===== config.mk =====
export PLATFORM = ihp-sg13g2
export DESIGN_NAME = dot_product_row_feeder
export DESIGN_NICKNAME = d
export VERILOG_FILES = /design/src/rtl/dot_product_row_feeder.sv
export SDC_FILE = /design/constraint.sdc
export NUM_CORES = 2
export LEC_CHECK = 0
export BUFFER_PORTS_ARGS = -buffer_cell sg13g2_buf_1
export CAP_MARGIN = 0
export CORE_AREA = 20 20 396 399
export DETAILED_ROUTE_END_ITERATION = 6
export DIE_AREA = 0 0 416 419
export PLACE_DENSITY = 0.71
export SYNTH_ARGS = -nofsm -noshare
export SYNTH_HDL_FRONTEND = slang
export SYNTH_SLANG_ARGS = --single-unit

===== constraint.sdc =====
create_clock -name clk -period 5.7 [get_ports clk]
set_clock_uncertainty 0.1 [all_clocks]
set_input_delay 1.425 -clock clk [delete_from_list [all_inputs] [get_ports clk]]
set_output_delay 1.425 -clock clk [all_outputs]
set_load 0.1 [all_outputs]

===== src/rtl/dot_product_row_feeder.sv =====
// dot_product_row_feeder: sequences matrix/vector packages into an 8-lane dot-product unit and writes one result per row
// Ports:
//   clk, reset                 clock, synchronous active-high reset
//   start, n_rows, row_len     job request; n_rows/row_len sampled when start is accepted in IDLE
//   mat_addr/mat_rdata         matrix package memory, data valid one cycle after address
//   vec_addr/vec_rdata         vector package memory, data valid one cycle after address
//   dp_first_row/second_row    registered packages to the dot-product unit, strobed by dp_read_now
//   dp_total, dp_reset         row length and per-row clear for the dot-product unit
//   dp_finish, dp_result       dot-product completion level and scalar result
//   res_we/res_addr/res_data   result write port, one write per row at address = row
//   busy, done, err            status; done is a one-cycle pulse, err holds until the next valid start
// Option macro FEEDER_PERF_CNT_EN adds stall_cycles (cycles spent waiting on dp_finish)
//   and pkt_count (packages presented), both cleared on start and saturating.
module dot_product_row_feeder #(
    parameter int ELEMENT_WIDTH = 32,
    parameter int NO_OF_UNITS   = 8,
    parameter int ADDR_W        = 10,
    parameter int PKG_HOLD      = 2
) (
    input  logic                                   clk,
    input  logic                                   reset,
    input  logic                                   start,
    input  logic [ADDR_W-1:0]                      n_rows,
    input  logic [31:0]                            row_len,
    output logic [ADDR_W-1:0]                      mat_addr,
    input  logic [ELEMENT_WIDTH*NO_OF_UNITS-1:0]   mat_rdata,
    output logic [ADDR_W-1:0]                      vec_addr,
    input  logic [ELEMENT_WIDTH*NO_OF_UNITS-1:0]   vec_rdata,
    output logic [ELEMENT_WIDTH*NO_OF_UNITS-1:0]   dp_first_row,
    output logic [ELEMENT_WIDTH*NO_OF_UNITS-1:0]   dp_second_row,
    output logic                                   dp_read_now,
    output logic [31:0]                            dp_total,
    output logic                                   dp_reset,
    input  logic                                   dp_finish,
    input  logic [ELEMENT_WIDTH-1:0]               dp_result,
    output logic                                   res_we,
    output logic [ADDR_W-1:0]                      res_addr,
    output logic [ELEMENT_WIDTH-1:0]               res_data,
    output logic                                   busy,
    output logic                                   done,
`ifdef FEEDER_PERF_CNT_EN
    output logic [31:0]                            stall_cycles,
    output logic [31:0]                            pkt_count,
`endif
    output logic                                   err
);
    localparam int PW = ELEMENT_WIDTH * NO_OF_UNITS;

    typedef enum logic [2:0] {IDLE, CLR, FETCH, LOAD, PRESENT, WAIT_DP, WRITE, DONE} state_t;

    state_t                 state_q, state_d;
    logic [ADDR_W-1:0]      rows_q, rows_d, row_q, row_d;
    logic [31:0]            pkgs_q, pkgs_d, pkg_q, pkg_d, total_q, total_d, hold_q, hold_d;
    logic [PW-1:0]          first_q, first_d, second_q, second_d;
    logic [ELEMENT_WIDTH-1:0] res_q, res_d;
    logic                   err_q, err_d;
    logic                   bad;

    // A job with no rows or a row that does not split into whole packages is rejected outright
    assign bad = n_rows == '0 || row_len == '0 || row_len % 32'(NO_OF_UNITS) != '0;

    always_comb begin
        state_d  = state_q;
        rows_d   = rows_q;
        row_d    = row_q;
        pkgs_d   = pkgs_q;
        pkg_d    = pkg_q;
        total_d  = total_q;
        hold_d   = hold_q;
        first_d  = first_q;
        second_d = second_q;
        res_d    = res_q;
        err_d    = err_q;
        case (state_q)
            IDLE: if (start) begin
                rows_d  = n_rows;
                total_d = row_len;
                pkgs_d  = row_len / 32'(NO_OF_UNITS);
                row_d   = '0;
                pkg_d   = '0;
                err_d   = bad;
                state_d = bad ? DONE : CLR;
            end
            CLR:   state_d = FETCH;
            FETCH: state_d = LOAD;
            LOAD: begin
                first_d  = mat_rdata;
                second_d = vec_rdata;
                hold_d   = '0;
                state_d  = PRESENT;
            end
            PRESENT: begin
                hold_d = hold_q + 1;
                if (hold_q == 32'(PKG_HOLD - 1)) begin
                    pkg_d   = pkg_q + 1;
                    state_d = pkg_q + 1 == pkgs_q ? WAIT_DP : FETCH;
                end
            end
            WAIT_DP: if (dp_finish) begin
                res_d   = dp_result;
                state_d = WRITE;
            end
            WRITE: begin
                if (32'(row_q) + 1 < 32'(rows_q)) begin
                    row_d   = row_q + 1'b1;
                    pkg_d   = '0;
                    state_d = CLR;
                end else
                    state_d = DONE;
            end
            DONE:    state_d = IDLE;
            default: state_d = IDLE;
        endcase
    end

    always_ff @(posedge clk) begin
        if (reset) begin
            state_q  <= IDLE;
            rows_q   <= '0;
            row_q    <= '0;
            pkgs_q   <= '0;
            pkg_q    <= '0;
            total_q  <= '0;
            hold_q   <= '0;
            first_q  <= '0;
            second_q <= '0;
            res_q    <= '0;
            err_q    <= 1'b0;
        end else begin
            state_q  <= state_d;
            rows_q   <= rows_d;
            row_q    <= row_d;
            pkgs_q   <= pkgs_d;
            pkg_q    <= pkg_d;
            total_q  <= total_d;
            hold_q   <= hold_d;
            first_q  <= first_d;
            second_q <= second_d;
            res_q    <= res_d;
            err_q    <= err_d;
        end
    end

    // Addresses are only driven during FETCH so the memories see a quiet bus otherwise
    assign mat_addr      = state_q == FETCH ? ADDR_W'(32'(row_q) * pkgs_q + pkg_q) : '0;
    assign vec_addr      = state_q == FETCH ? ADDR_W'(pkg_q) : '0;
    assign dp_first_row  = first_q;
    assign dp_second_row = second_q;
    assign dp_read_now   = state_q == PRESENT;
    assign dp_total      = total_q;
    assign dp_reset      = state_q == CLR;
    assign res_we        = state_q == WRITE;
    assign res_addr      = state_q == WRITE ? row_q : '0;
    assign res_data      = res_q;
    assign busy          = state_q != IDLE;
    assign done          = state_q == DONE;
    assign err           = err_q;

`ifdef FEEDER_PERF_CNT_EN
    logic [31:0] stall_q, pkt_q;

    always_ff @(posedge clk) begin
        if (reset || (start && state_q == IDLE)) begin
            stall_q <= '0;
            pkt_q   <= '0;
        end else begin
            if (state_q == WAIT_DP && stall_q != '1)
                stall_q <= stall_q + 1;
            if (state_q == PRESENT && hold_q == '0 && pkt_q != '1)
                pkt_q <= pkt_q + 1;
        end
    end

    assign stall_cycles = stall_q;
    assign pkt_count    = pkt_q;
`endif
endmodule


===== ihp-sg13g2_excerpts/config.mk =====
# Some lines of ihp-sg13g2/config.mk
# A value set with ?= is a default, which the design's own settings replace.
export DONT_USE_CELLS += \
sg13g2_lgcp_1 \
sg13g2_sighold \
sg13g2_slgcp_1 \
sg13g2_dfrbp_2
export IO_PLACER_V ?= Metal2
export IO_PLACER_H ?= Metal3
export CORE_MARGIN ?= 17.5
export PLACE_DENSITY ?= 0.65
export MIN_ROUTING_LAYER    ?= Metal2
export MAX_ROUTING_LAYER    ?= Metal5

===== ihp-sg13g2_excerpts/tech.lef =====
# Some lines of ihp-sg13g2/lef/sg13g2_tech.lef
LAYER Metal2
  TYPE ROUTING ;
  DIRECTION VERTICAL ;
  PITCH 0.48 ;
  WIDTH 0.20 ;
END Metal2
LAYER Metal3
  TYPE ROUTING ;
  DIRECTION HORIZONTAL ;
  PITCH 0.42 ;
  WIDTH 0.20 ;
END Metal3
LAYER Metal4
  TYPE ROUTING ;
  DIRECTION VERTICAL ;
  PITCH 0.48 ;
  WIDTH 0.20 ;
END Metal4
LAYER Metal5
  TYPE ROUTING ;
  DIRECTION HORIZONTAL ;
  PITCH 0.42 ;
  WIDTH 0.20 ;
END Metal5
# Some lines of ihp-sg13g2/lef/sg13g2_stdcell.lef
SITE CoreSite
  CLASS CORE ;
  SIZE 0.48 BY 3.78 ;
END CoreSite

===== ihp-sg13g2_excerpts/setRC.tcl =====
# Some lines of ihp-sg13g2/setRC.tcl
# kohm/um and pF/um, for estimates until the routed wires are extracted.
set_layer_rc -layer Metal2 -resistance 2.53519E-03 -capacitance 1.69121E-04
set_layer_rc -layer Metal3 -resistance 1.54329E-03 -capacitance 1.82832E-04
set_layer_rc -layer Metal4 -resistance 6.31424E-04 -capacitance 1.66454E-04
set_layer_rc -layer Metal5 -resistance 6.84051E-04 -capacitance 8.57431E-05
set_wire_rc -signal -resistance 2.07259E-03 -capacitance 1.73072E-04
set_wire_rc -clock -resistance 2.48603E-03 -capacitance 1.44812E-04

===== ihp-sg13g2_excerpts/cells.lib =====
/* An excerpt, not the whole library; the values are those that the flow read. It holds, for a
   selection of cell families, the type with the most instances after synthesis. Some cells of the
   worst setup path after layout are included. Delay tables are given for some arcs of that path,
   cut to the rows and columns near its slews and loads. Of an arc's conditions, only those that set
   its delay on the path are kept. Other cells, attributes and tables are omitted. */
/* ihp-sg13g2/lib/sg13g2_stdcell_typ_1p20V_25C.lib */
library (sg13g2_stdcell_typ_1p20V_25C) {
  delay_model : table_lookup;
  capacitive_load_unit (1,pf);
  leakage_power_unit : "1pW";
  time_unit : "1ns";
  voltage_unit : "1V";
  nom_temperature : 25;
  nom_voltage : 1.2;
  operating_conditions (sg13g2_stdcell_typ_1p20V_25C) {
    process : 1;
    temperature : 25;
    voltage : 1.2;
  }
  lu_table_template (TIMING_DELAY_7x7ds1) {
    variable_1 : input_net_transition;
    variable_2 : total_output_net_capacitance;
  }
  cell (sg13g2_a21oi_1) {
    area : 9.072;
    cell_leakage_power : 114.477;
    pin (Y) {
      direction : "output";
      function : "!((A1*A2)+B1)";
      max_capacitance : 0.3;
    }
    pin (A1) {
      direction : "input";
      capacitance : 0.00301392;
      rise_capacitance : 0.00298592;
      fall_capacitance : 0.00304192;
    }
    pin (A2) {
      direction : "input";
      capacitance : 0.00304949;
      rise_capacitance : 0.00309582;
      fall_capacitance : 0.00300316;
    }
    pin (B1) {
      direction : "input";
      capacitance : 0.00287829;
      rise_capacitance : 0.0029488;
      fall_capacitance : 0.00280779;
    }
  }
  cell (sg13g2_a221oi_1) {
    area : 14.5152;
    pin (Y) {
      direction : "output";
      function : "!((A1*A2)+(B1*B2)+C1)";
      max_capacitance : 0.3;
      timing () {
        related_pin : "A1";
        timing_sense : negative_unate;
        timing_type : combinational;
        when : "(A2 * !B1 * !B2 * !C1)";
        cell_fall (TIMING_DELAY_7x7ds1) {
          index_1 ("0.0966, 0.174");
          index_2 ("0.001, 0.0234");
          values ( \
            "0.0874307, 0.193523", \
            "0.111719, 0.232021" \
          );
        }
      }
    }
    pin (A1) {
      direction : "input";
      capacitance : 0.00296655;
      rise_capacitance : 0.00294125;
      fall_capacitance : 0.00299185;
    }
    pin (A2) {
      direction : "input";
      capacitance : 0.00300247;
      rise_capacitance : 0.00305076;
      fall_capacitance : 0.00295419;
    }
    pin (B1) {
      direction : "input";
      capacitance : 0.00292453;
      rise_capacitance : 0.00291621;
      fall_capacitance : 0.00293285;
    }
    pin (B2) {
      direction : "input";
      capacitance : 0.00302059;
      rise_capacitance : 0.00308525;
      fall_capacitance : 0.00295594;
    }
    pin (C1) {
      direction : "input";
      capacitance : 0.0028559;
      rise_capacitance : 0.00293337;
      fall_capacitance : 0.00277843;
    }
  }
  cell (sg13g2_buf_1) {
    area : 7.2576;
    cell_leakage_power : 110.317;
    pin (X) {
      direction : "output";
      function : "A";
      max_capacitance : 0.3;
      timing () {
        related_pin : "A";
        timing_sense : positive_unate;
        timing_type : combinational;
        cell_rise (TIMING_DELAY_7x7ds1) {
          index_1 ("0.0186, 0.0966, 0.174");
          index_2 ("0.0234, 0.039, 0.0648, 0.108, 0.18");
          values ( \
            "0.115315, 0.158891, 0.230819, 0.350969, 0.551218", \
            "0.149228, 0.192875, 0.26469, 0.385024, 0.585176", \
            "0.170779, 0.214343, 0.286279, 0.406452, 0.606907" \
          );
        }
      }
    }
    pin (A) {
      direction : "input";
      capacitance : 0.00226339;
      rise_capacitance : 0.00229273;
      fall_capacitance : 0.00223405;
    }
  }
  cell (sg13g2_dfrbpq_1) {
    area : 48.9888;
    cell_leakage_power : 510.516;
    pin (Q) {
      direction : "output";
      function : "IQ";
      max_capacitance : 0.3;
      timing () {
        related_pin : "CLK";
        timing_sense : non_unate;
        timing_type : rising_edge;
        cell_rise (TIMING_DELAY_7x7ds1) {
          index_1 ("0.0186, 0.0966, 0.174");
          index_2 ("0.001, 0.0234, 0.039");
          values ( \
            "0.156312, 0.221556, 0.264872", \
            "0.193883, 0.259702, 0.303134", \
            "0.219552, 0.28525, 0.328671" \
          );
        }
      }
    }
    pin (CLK) {
      direction : "input";
      capacitance : 0.00276968;
      rise_capacitance : 0.00296935;
      fall_capacitance : 0.00253673;
    }
    pin (D) {
      direction : "input";
      capacitance : 0.00141962;
      rise_capacitance : 0.00140953;
      fall_capacitance : 0.00142972;
    }
    pin (RESET_B) {
      direction : "input";
      capacitance : 0.00508666;
      rise_capacitance : 0.00509659;
      fall_capacitance : 0.00507838;
    }
    ff (IQ,IQN) {
      clear : "RESET_B'";
      clocked_on : "CLK";
      next_state : "D";
    }
  }
  cell (sg13g2_nand2_1) {
    area : 7.2576;
    cell_leakage_power : 81.2456;
    pin (Y) {
      direction : "output";
      function : "!(A*B)";
      max_capacitance : 0.3;
    }
    pin (A) {
      direction : "input";
      capacitance : 0.00288593;
      rise_capacitance : 0.00292764;
      fall_capacitance : 0.00284422;
    }
    pin (B) {
      direction : "input";
      capacitance : 0.00297812;
      rise_capacitance : 0.00309603;
      fall_capacitance : 0.0028602;
    }
  }
  cell (sg13g2_nor2_1) {
    area : 7.2576;
    cell_leakage_power : 82.9235;
    pin (Y) {
      direction : "output";
      function : "!(A+B)";
      max_capacitance : 0.3;
    }
    pin (A) {
      direction : "input";
      capacitance : 0.00304068;
      rise_capacitance : 0.00301218;
      fall_capacitance : 0.00306918;
    }
    pin (B) {
      direction : "input";
      capacitance : 0.00291906;
      rise_capacitance : 0.00299277;
      fall_capacitance : 0.00284534;
    }
  }
  cell (sg13g2_nor4_2) {
    area : 21.7728;
    pin (Y) {
      direction : "output";
      function : "!(A+B+C+D)";
      max_capacitance : 0.6;
      timing () {
        related_pin : "B";
        timing_sense : negative_unate;
        timing_type : combinational;
        cell_rise (TIMING_DELAY_7x7ds1) {
          index_1 ("0.0966, 0.174");
          index_2 ("0.001, 0.0468");
          values ( \
            "0.131772, 0.407908", \
            "0.148284, 0.429142" \
          );
        }
      }
    }
    pin (A) {
      direction : "input";
      capacitance : 0.00575888;
      rise_capacitance : 0.00569235;
      fall_capacitance : 0.0058254;
    }
    pin (B) {
      direction : "input";
      capacitance : 0.00571716;
      rise_capacitance : 0.00569981;
      fall_capacitance : 0.0057345;
    }
    pin (C) {
      direction : "input";
      capacitance : 0.00567206;
      rise_capacitance : 0.00570015;
      fall_capacitance : 0.00564397;
    }
    pin (D) {
      direction : "input";
      capacitance : 0.00553397;
      rise_capacitance : 0.00571868;
      fall_capacitance : 0.00534926;
    }
  }
  cell (sg13g2_o21ai_1) {
    area : 9.072;
    pin (Y) {
      direction : "output";
      function : "!((A1+A2)*B1)";
      max_capacitance : 0.3;
      timing () {
        related_pin : "A2";
        timing_sense : negative_unate;
        timing_type : combinational;
        cell_rise (TIMING_DELAY_7x7ds1) {
          index_1 ("0.0186, 0.0966, 0.174");
          index_2 ("0.001, 0.0234, 0.039");
          values ( \
            "0.0584838, 0.216364, 0.323736", \
            "0.0878974, 0.251992, 0.359716", \
            "0.108542, 0.286795, 0.394957" \
          );
        }
      }
    }
    pin (A1) {
      direction : "input";
      capacitance : 0.00337155;
      rise_capacitance : 0.00346418;
      fall_capacitance : 0.00327892;
    }
    pin (A2) {
      direction : "input";
      capacitance : 0.0033406;
      rise_capacitance : 0.00352754;
      fall_capacitance : 0.00315366;
    }
    pin (B1) {
      direction : "input";
      capacitance : 0.00320963;
      rise_capacitance : 0.00329962;
      fall_capacitance : 0.00311964;
    }
  }
  cell (sg13g2_xnor2_1) {
    area : 14.5152;
    pin (Y) {
      direction : "output";
      function : "!(A^B)";
      max_capacitance : 0.3;
      timing () {
        related_pin : "B";
        timing_sense : positive_unate;
        timing_type : combinational;
        when : "A";
        cell_rise (TIMING_DELAY_7x7ds1) {
          index_1 ("0.0966, 0.174");
          index_2 ("0.001, 0.0234, 0.039");
          values ( \
            "0.100331, 0.168662, 0.211868", \
            "0.121679, 0.190904, 0.234317" \
          );
        }
      }
      timing () {
        related_pin : "B";
        timing_sense : non_unate;
        timing_type : combinational;
        cell_rise (TIMING_DELAY_7x7ds1) {
          index_1 ("0.0186, 0.0966, 0.174");
          index_2 ("0.001, 0.0234");
          values ( \
            "0.04714, 0.18021", \
            "0.0754391, 0.216223", \
            "0.0931871, 0.250497" \
          );
        }
      }
    }
    pin (A) {
      direction : "input";
      capacitance : 0.00562179;
      rise_capacitance : 0.00565498;
      fall_capacitance : 0.0055886;
    }
    pin (B) {
      direction : "input";
      capacitance : 0.00508831;
      rise_capacitance : 0.00510961;
      fall_capacitance : 0.00506701;
    }
  }
}

**After elaboration in Yosys (flattened, before gate mapping)**

Index checks and enable logic that the tools add are counted.

- Flip-flop bits (word level): 693
- Input bits: 590
- Output and inout port bits: 612
- Logic and storage cells: 64

- $add $sub $neg: 5
- $mul: 1
- Magnitude comparators: 1
- Eq/ne operators: 13
- Multiplexer cells: 18
- Reductions and logical operators: 15

Operators by type and width:

| kind | number |
|---|---|
| 2-to-1 mux 32 bit | 3 |
| one-hot mux 32 bit (3 select lines) | 1 |
| adder 32 x 1 -> 32 bit, second input constant | 2 |
| one-hot mux 32 bit (2 select lines) | 1 |
| 2-to-1 mux 10 bit | 5 |
| == test 32 x 1 -> 1 bit, second input constant | 1 |
| == test 32 x 29 -> 1 bit | 1 |
| zero test 32 bit | 1 |
| nonzero test 32 bit | 1 |
| multiplier 10 x 29 -> 10 bit | 1 |
| one-hot mux 3 bit (8 select lines) | 1 |
| one-hot mux 10 bit (2 select lines) | 1 |
| 2-to-1 mux 3 bit | 6 |
| == test 3 bit, second input constant | 4 |
| adder 10 x 1 -> 11 bit, second input constant | 1 |
| < comparator 11 x 10 -> 1 bit | 1 |
| adder 10 x 1 -> 10 bit, second input constant | 1 |
| adder 10 bit | 1 |
| zero test 10 bit | 1 |
| == test 3 x 2 -> 1 bit, second input constant | 2 |
| AND reduction 3 bit | 2 |
| nonzero test 3 bit | 2 |
| != test 2 x 1 -> 1 bit, second input constant | 2 |
| != test 2 bit, second input constant | 2 |
| other kinds (6) | 9 |

**Longest topological paths before layout**

- Depth after elaboration: 6
- Depth in mapped cells: 20
- Mapped depth without buffers: 13

**Worst setup path before layout**

OpenSTA, ideal clock, no wires.

- Path kind: register -> output
- From: reg, netlist name dp_total[5]
- To: out mat_addr[7]
- Arrival time: 3.012 ns
- Required time: 4.175 ns
- Slack: 1.163 ns
- Cell stages (with the launch flop): 18
- Buffers on the path: 4
- Cell sequence: dfrbpq_1 > buf_8 > xnor2_1 > mux2_1 > a221oi_1 > xnor2_1 > buf_2 > a221oi_1 > nor4_2 > a221oi_1 > buf_2 > or3_1 > buf_2 > and2_1 > or3_1 > a21oi_1 > xor2_1 > nor2_1

RTL lines:

| element | line | RTL |
|---|---|---|
| to (decl) | 25 | `output logic [ADDR_W-1:0] mat_addr,` |

**Use of the excerpt's cells after synthesis**

Instances and area:

| cell | number | area (um^2) |
|---|---|---|
| nand2_1 | 1288 | 9347.8 |
| a21oi_1 | 682 | 6187.1 |
| dfrbpq_1 | 664 | 32528.6 |
| buf_1 | 308 | 2235.3 |
| nor2_1 | 117 | 849.1 |
| xnor2_1 | 107 | 1553.1 |
| o21ai_1 | 81 | 734.8 |
| a221oi_1 | 21 | 304.8 |
| nor4_2 | 3 | 65.3 |
| other types (26) | 461 | 4976.1 |
| total | 3732 | 58782.1 |

**Worst setup path after layout, arc by arc**

Loads are pin plus wire capacitance. Wire resistance can move a delay away from a plain table lookup.

- Path kind: register -> output
- Clock arrival at the launching flip-flop: 0.3429 ns

Arcs:

| cell | arc | edge in and out | input wire delay (ns) | slew at the input (ns) | fanout | load capacitance (pF) | cell delay (ns) |
|---|---|---|---|---|---|---|---|
| dfrbpq_1 | CLK to Q | rise to rise | 0.0000 | 0.0247 | 4 | 0.0145 | 0.1984 |
| buf_1 | A to X | rise to rise | 0.0002 | 0.0672 | 7 | 0.0314 | 0.1585 |
| buf_1 | A to X | rise to rise | 0.0004 | 0.1335 | 7 | 0.0270 | 0.1696 |
| buf_1 | A to X | rise to rise | 0.0003 | 0.1166 | 8 | 0.0332 | 0.1820 |
| a22oi_1 | B2 to Y | rise to fall | 0.0007 | 0.1414 | 1 | 0.0052 | 0.0910 |
| o21ai_1 | A2 to Y | fall to rise | 0.0000 | 0.0818 | 3 | 0.0140 | 0.1770 |
| xnor2_1 | A to Y | rise to rise | 0.0001 | 0.1762 | 1 | 0.0058 | 0.1405 |
| xnor2_1 | B to Y | rise to rise | 0.0000 | 0.1004 | 2 | 0.0102 | 0.1347 |
| xnor2_1 | A to Y | rise to rise | 0.0001 | 0.1191 | 3 | 0.0159 | 0.1796 |
| xnor2_1 | B to Y | rise to rise | 0.0001 | 0.1635 | 1 | 0.0077 | 0.1393 |
| xnor2_1 | B to Y | rise to rise | 0.0001 | 0.1099 | 3 | 0.0176 | 0.1850 |
| xor2_1 | A to X | rise to rise | 0.0002 | 0.1760 | 6 | 0.0304 | 0.3064 |
| a221oi_1 | B2 to Y | rise to fall | 0.0007 | 0.2748 | 2 | 0.0104 | 0.1740 |
| nor4_2 | B to Y | fall to rise | 0.0000 | 0.1231 | 2 | 0.0111 | 0.1988 |
| a221oi_1 | A1 to Y | rise to fall | 0.0001 | 0.1579 | 1 | 0.0064 | 0.1350 |
| xnor2_1 | B to Y | fall to fall | 0.0001 | 0.1054 | 1 | 0.0089 | 0.1392 |
| nor2_2 | B to Y | fall to rise | 0.0001 | 0.0810 | 1 | 0.0035 | 0.0564 |
| buf_1 | A to X | rise to rise | 0.0000 | 0.0441 | 1 | 0.1021 | 0.3448 |

- Arrival time: 3.4575 ns
- Required time: 4.1750 ns
- Slack: 0.7175 ns

==> run metrics <==
outcome complete, but fails checks; failing checks max-fanout violations; unrepaired setup endpoints after global routing false; post-synthesis sequential area ratio 0.553; worst vdd ir 4990 uV; post-synth top area cell dfrbpq_1; Synth Warn # 1; Worst slew margin 0.722; Critical Path End Type output pin; Top cell by count, worst path xnor2_1; Nets 6295; max-fanout violation count 1; H-tree depth 4; Tightest Pin Transition 0.697 ns; antenna violation net count after detailed routing 0; Lkg Pwr 4300 nW; initial antenna violation count 22; crit-path leading delay family XOR/XNOR gates; vias in the first global route 31500; clk buf depth 3; GP Congestion 0.654; Total GRT Usage 0.144; Period minus WS final 4.98 ns; Sequential cell area 0.0325 mm^2; fmax 0.201 GHz; Synth Instances 3732; TritonCTS clock tree done; Port Buf Inserts 1201; global route overflow 0; TAP cells 0; crit start category flip-flop; 1st-iter DRT viols 2698; post-synth top area share 0.553; post-DP HPWL 175000 um; # DRC 0; hold buffers post-CTS 0; Worst Path Arrival 3.46 ns; CP max FO 8; Worst EP required 4.18 ns; Post-CTS Setup Repair Bufs 0; routed len/inst 35.1 um; cts repair resizes 0; final instance area 0.0772 mm^2; worst hold-check path type flip-flop to flip-flop; Power Dens Cells 192 mW/mm^2; Die W 416 um; final slew viol count 0; row count 99; final wirelength 201000 um; worst skew pair latency 0.35 ns; synthesized area 0.0588 mm^2; I/O pin count 1202; fill cell count 7948; Slowest cell on crit path buf_1; Final WS setup 0.718 ns; Setup TNS 0 ns; power consumption 14.8 mW; WP buf/inv 4; Cell Chain, Critical Path buf_1, buf_1, buf_1, a22oi_1, o21ai_1, xnor2_1, xnor2_1, xnor2_1, xnor2_1, xnor2_1, xor2_1, a221oi_1, nor4_2, a221oi_1, xnor2_1, nor2_2, buf_1; Post-Place Worst Slack 1.10 ns; DR pass1 iterations 5; max-capacitance violation count 0; clk root buf buf_16; Num Clock Sinks 664; Vias 32800; Critical Path Max Stage Delay 0.34 ns; final setup violation count 0; total CTS buffers 100; worst hold margin 0.195 ns; die area 0.174 mm^2; endpoints failing hold 0; Netlist cell types 35; largest net degree at the start of global routing 17; Mapped Avg Cell Area 15.8 um^2; first-pass GRT wire length 277000 um; Main synth FF type dfrbpq_1; largest cells by area after synthesis dfrbpq_1 55%, nand2_1 16%, a21oi_1 11%; critical setup path kind flip-flop to output pin; vias per cell 5.72; Initial Utilization 0.418; chip height 419 um; final period utilization 0.874; post-place instance area 0.0720 mm^2; multi-input logic area 0.0231 mm^2; Worst R2R Setup Slack 2.30 ns; layout cell share with drive strength beyond 1 0.0212; Worst-path clk slew 0.03 ns; Synth Register Bits 664; Area growth, synth to finish 31.3%; core area 0.141 mm^2
final timing paths:
path | from | cells past startpoint | to
setup / recovery | dp_total[4]$_SDFFE_PP0P_ | 17 | mat_addr[9]
hold / removal | res_data[20]$_SDFFE_PP0P_ | 2 | res_data[20]$_SDFFE_PP0P_
setup reg to reg | row_q[3]$_SDFFE_PP0P_ | 18 | pkg_q[16]$_SDFFE_PP0P_
hold reg to reg | res_data[20]$_SDFFE_PP0P_ | 2 | res_data[20]$_SDFFE_PP0P_
tightest hold or removal path: stages (launching register included):
cell	delay, ns
dfrbpq_1	0.17
nand2_1	0.03
a21oi_1	0.05
through the flow:
stage / utilization / cells
after global routing: 0.549 / 5726
after floorplan: - / 4395
final: 0.549 / 5727
after detailed placement: 0.512 / 5603
after global placement: 0.512 / 5603
after CTS: 0.548 / 5716
cells in the final DEF, fill, tap and decap left out, types with 7 or more instances in the layout:
cell type  count
nand3_1       40
antennanp     11
a21oi_1      682
nand2_1     1288
dfrbpq_1     664
xnor2_1      107
or2_1         24
inv_1         33
a21o_1        23
a22oi_1       21
nand2b_1      23
nor3_1        48
and4_1         7
xor2_1        30
and3_1        12
o21ai_1       81
nand3b_1      18
nor4_1        23
nor2b_1       24
nor2_1       117
nand4_1       25
and2_1        42
buf_16       113
a221oi_1      21
tiehi        664
buf_1       1564
synthesized netlist by cell type (7+ instances only):
master / number
a21o_1: 23
xnor2_1: 107
and3_1: 12
nand4_1: 25
nor2b_1: 24
and4_1: 7
a221oi_1: 21
buf_2: 30
nand3_1: 40
and2_1: 42
dfrbpq_1: 664
buf_8: 12
inv_1: 33
nor2_1: 117
a22oi_1: 21
o21ai_1: 81
a21oi_1: 682
nand3b_1: 18
buf_1: 308
nor4_1: 23
nor3_1: 48
xor2_1: 30
nand2b_1: 23
nand2_1: 1288
or2_1: 24
final cells by class:
type,instances,share of cell area
diodes,11,0.000776
multi-input cells,2678,0.299
tie cells,664,0.0625
flip-flops and latches,664,0.422
inverters,33,0.00233
clock buffers,113,0.0664
repair buffers,1564,0.147
per-layer routing:
metal | routed length [um] | track usage | vias to the layer above | share of wire
Metal5 | 1280 | 0.00320 | - | 0.0063
Metal4 | 12200 | 0.0113 | 54 | 0.061
Metal3 | 94300 | 0.238 | 1179 | 0.47
Metal2 | 93500 | 0.332 | 15500 | 0.46
Metal1 | - | - | 16000 | -
cell families after synthesis:
group	after synthesis	share of synthesized area
and+or+nand+nor	1708	0.226
AOI/OAI and AO/OA	828	0.132
DFF	664	0.553
buffers and inverters	389	0.0536
xor gates and xnor gates	137	0.0338
muxes	5	0.00154
other	1	0.000123
report_power, final:
part / switching, mW / internal [mW]
Clock: 1.48 / 2.87
Combinational: 2.70 / 0.590
Sequential: 0.211 / 6.96
flip-flops by register name, summed over array words and instances, names as in the netlist:
| register | count |
|---|---|
| dp_first_row | 256 |
| dp_second_row | 256 |
| dp_total | 32 |
| hold_q | 32 |
| pkg_q | 32 |
| res_data | 32 |
| row_q | 10 |
| rows_q | 10 |
| state_q | 3 |
| err | 1 |
Note: power is estimated with default switching activity, not from simulation.
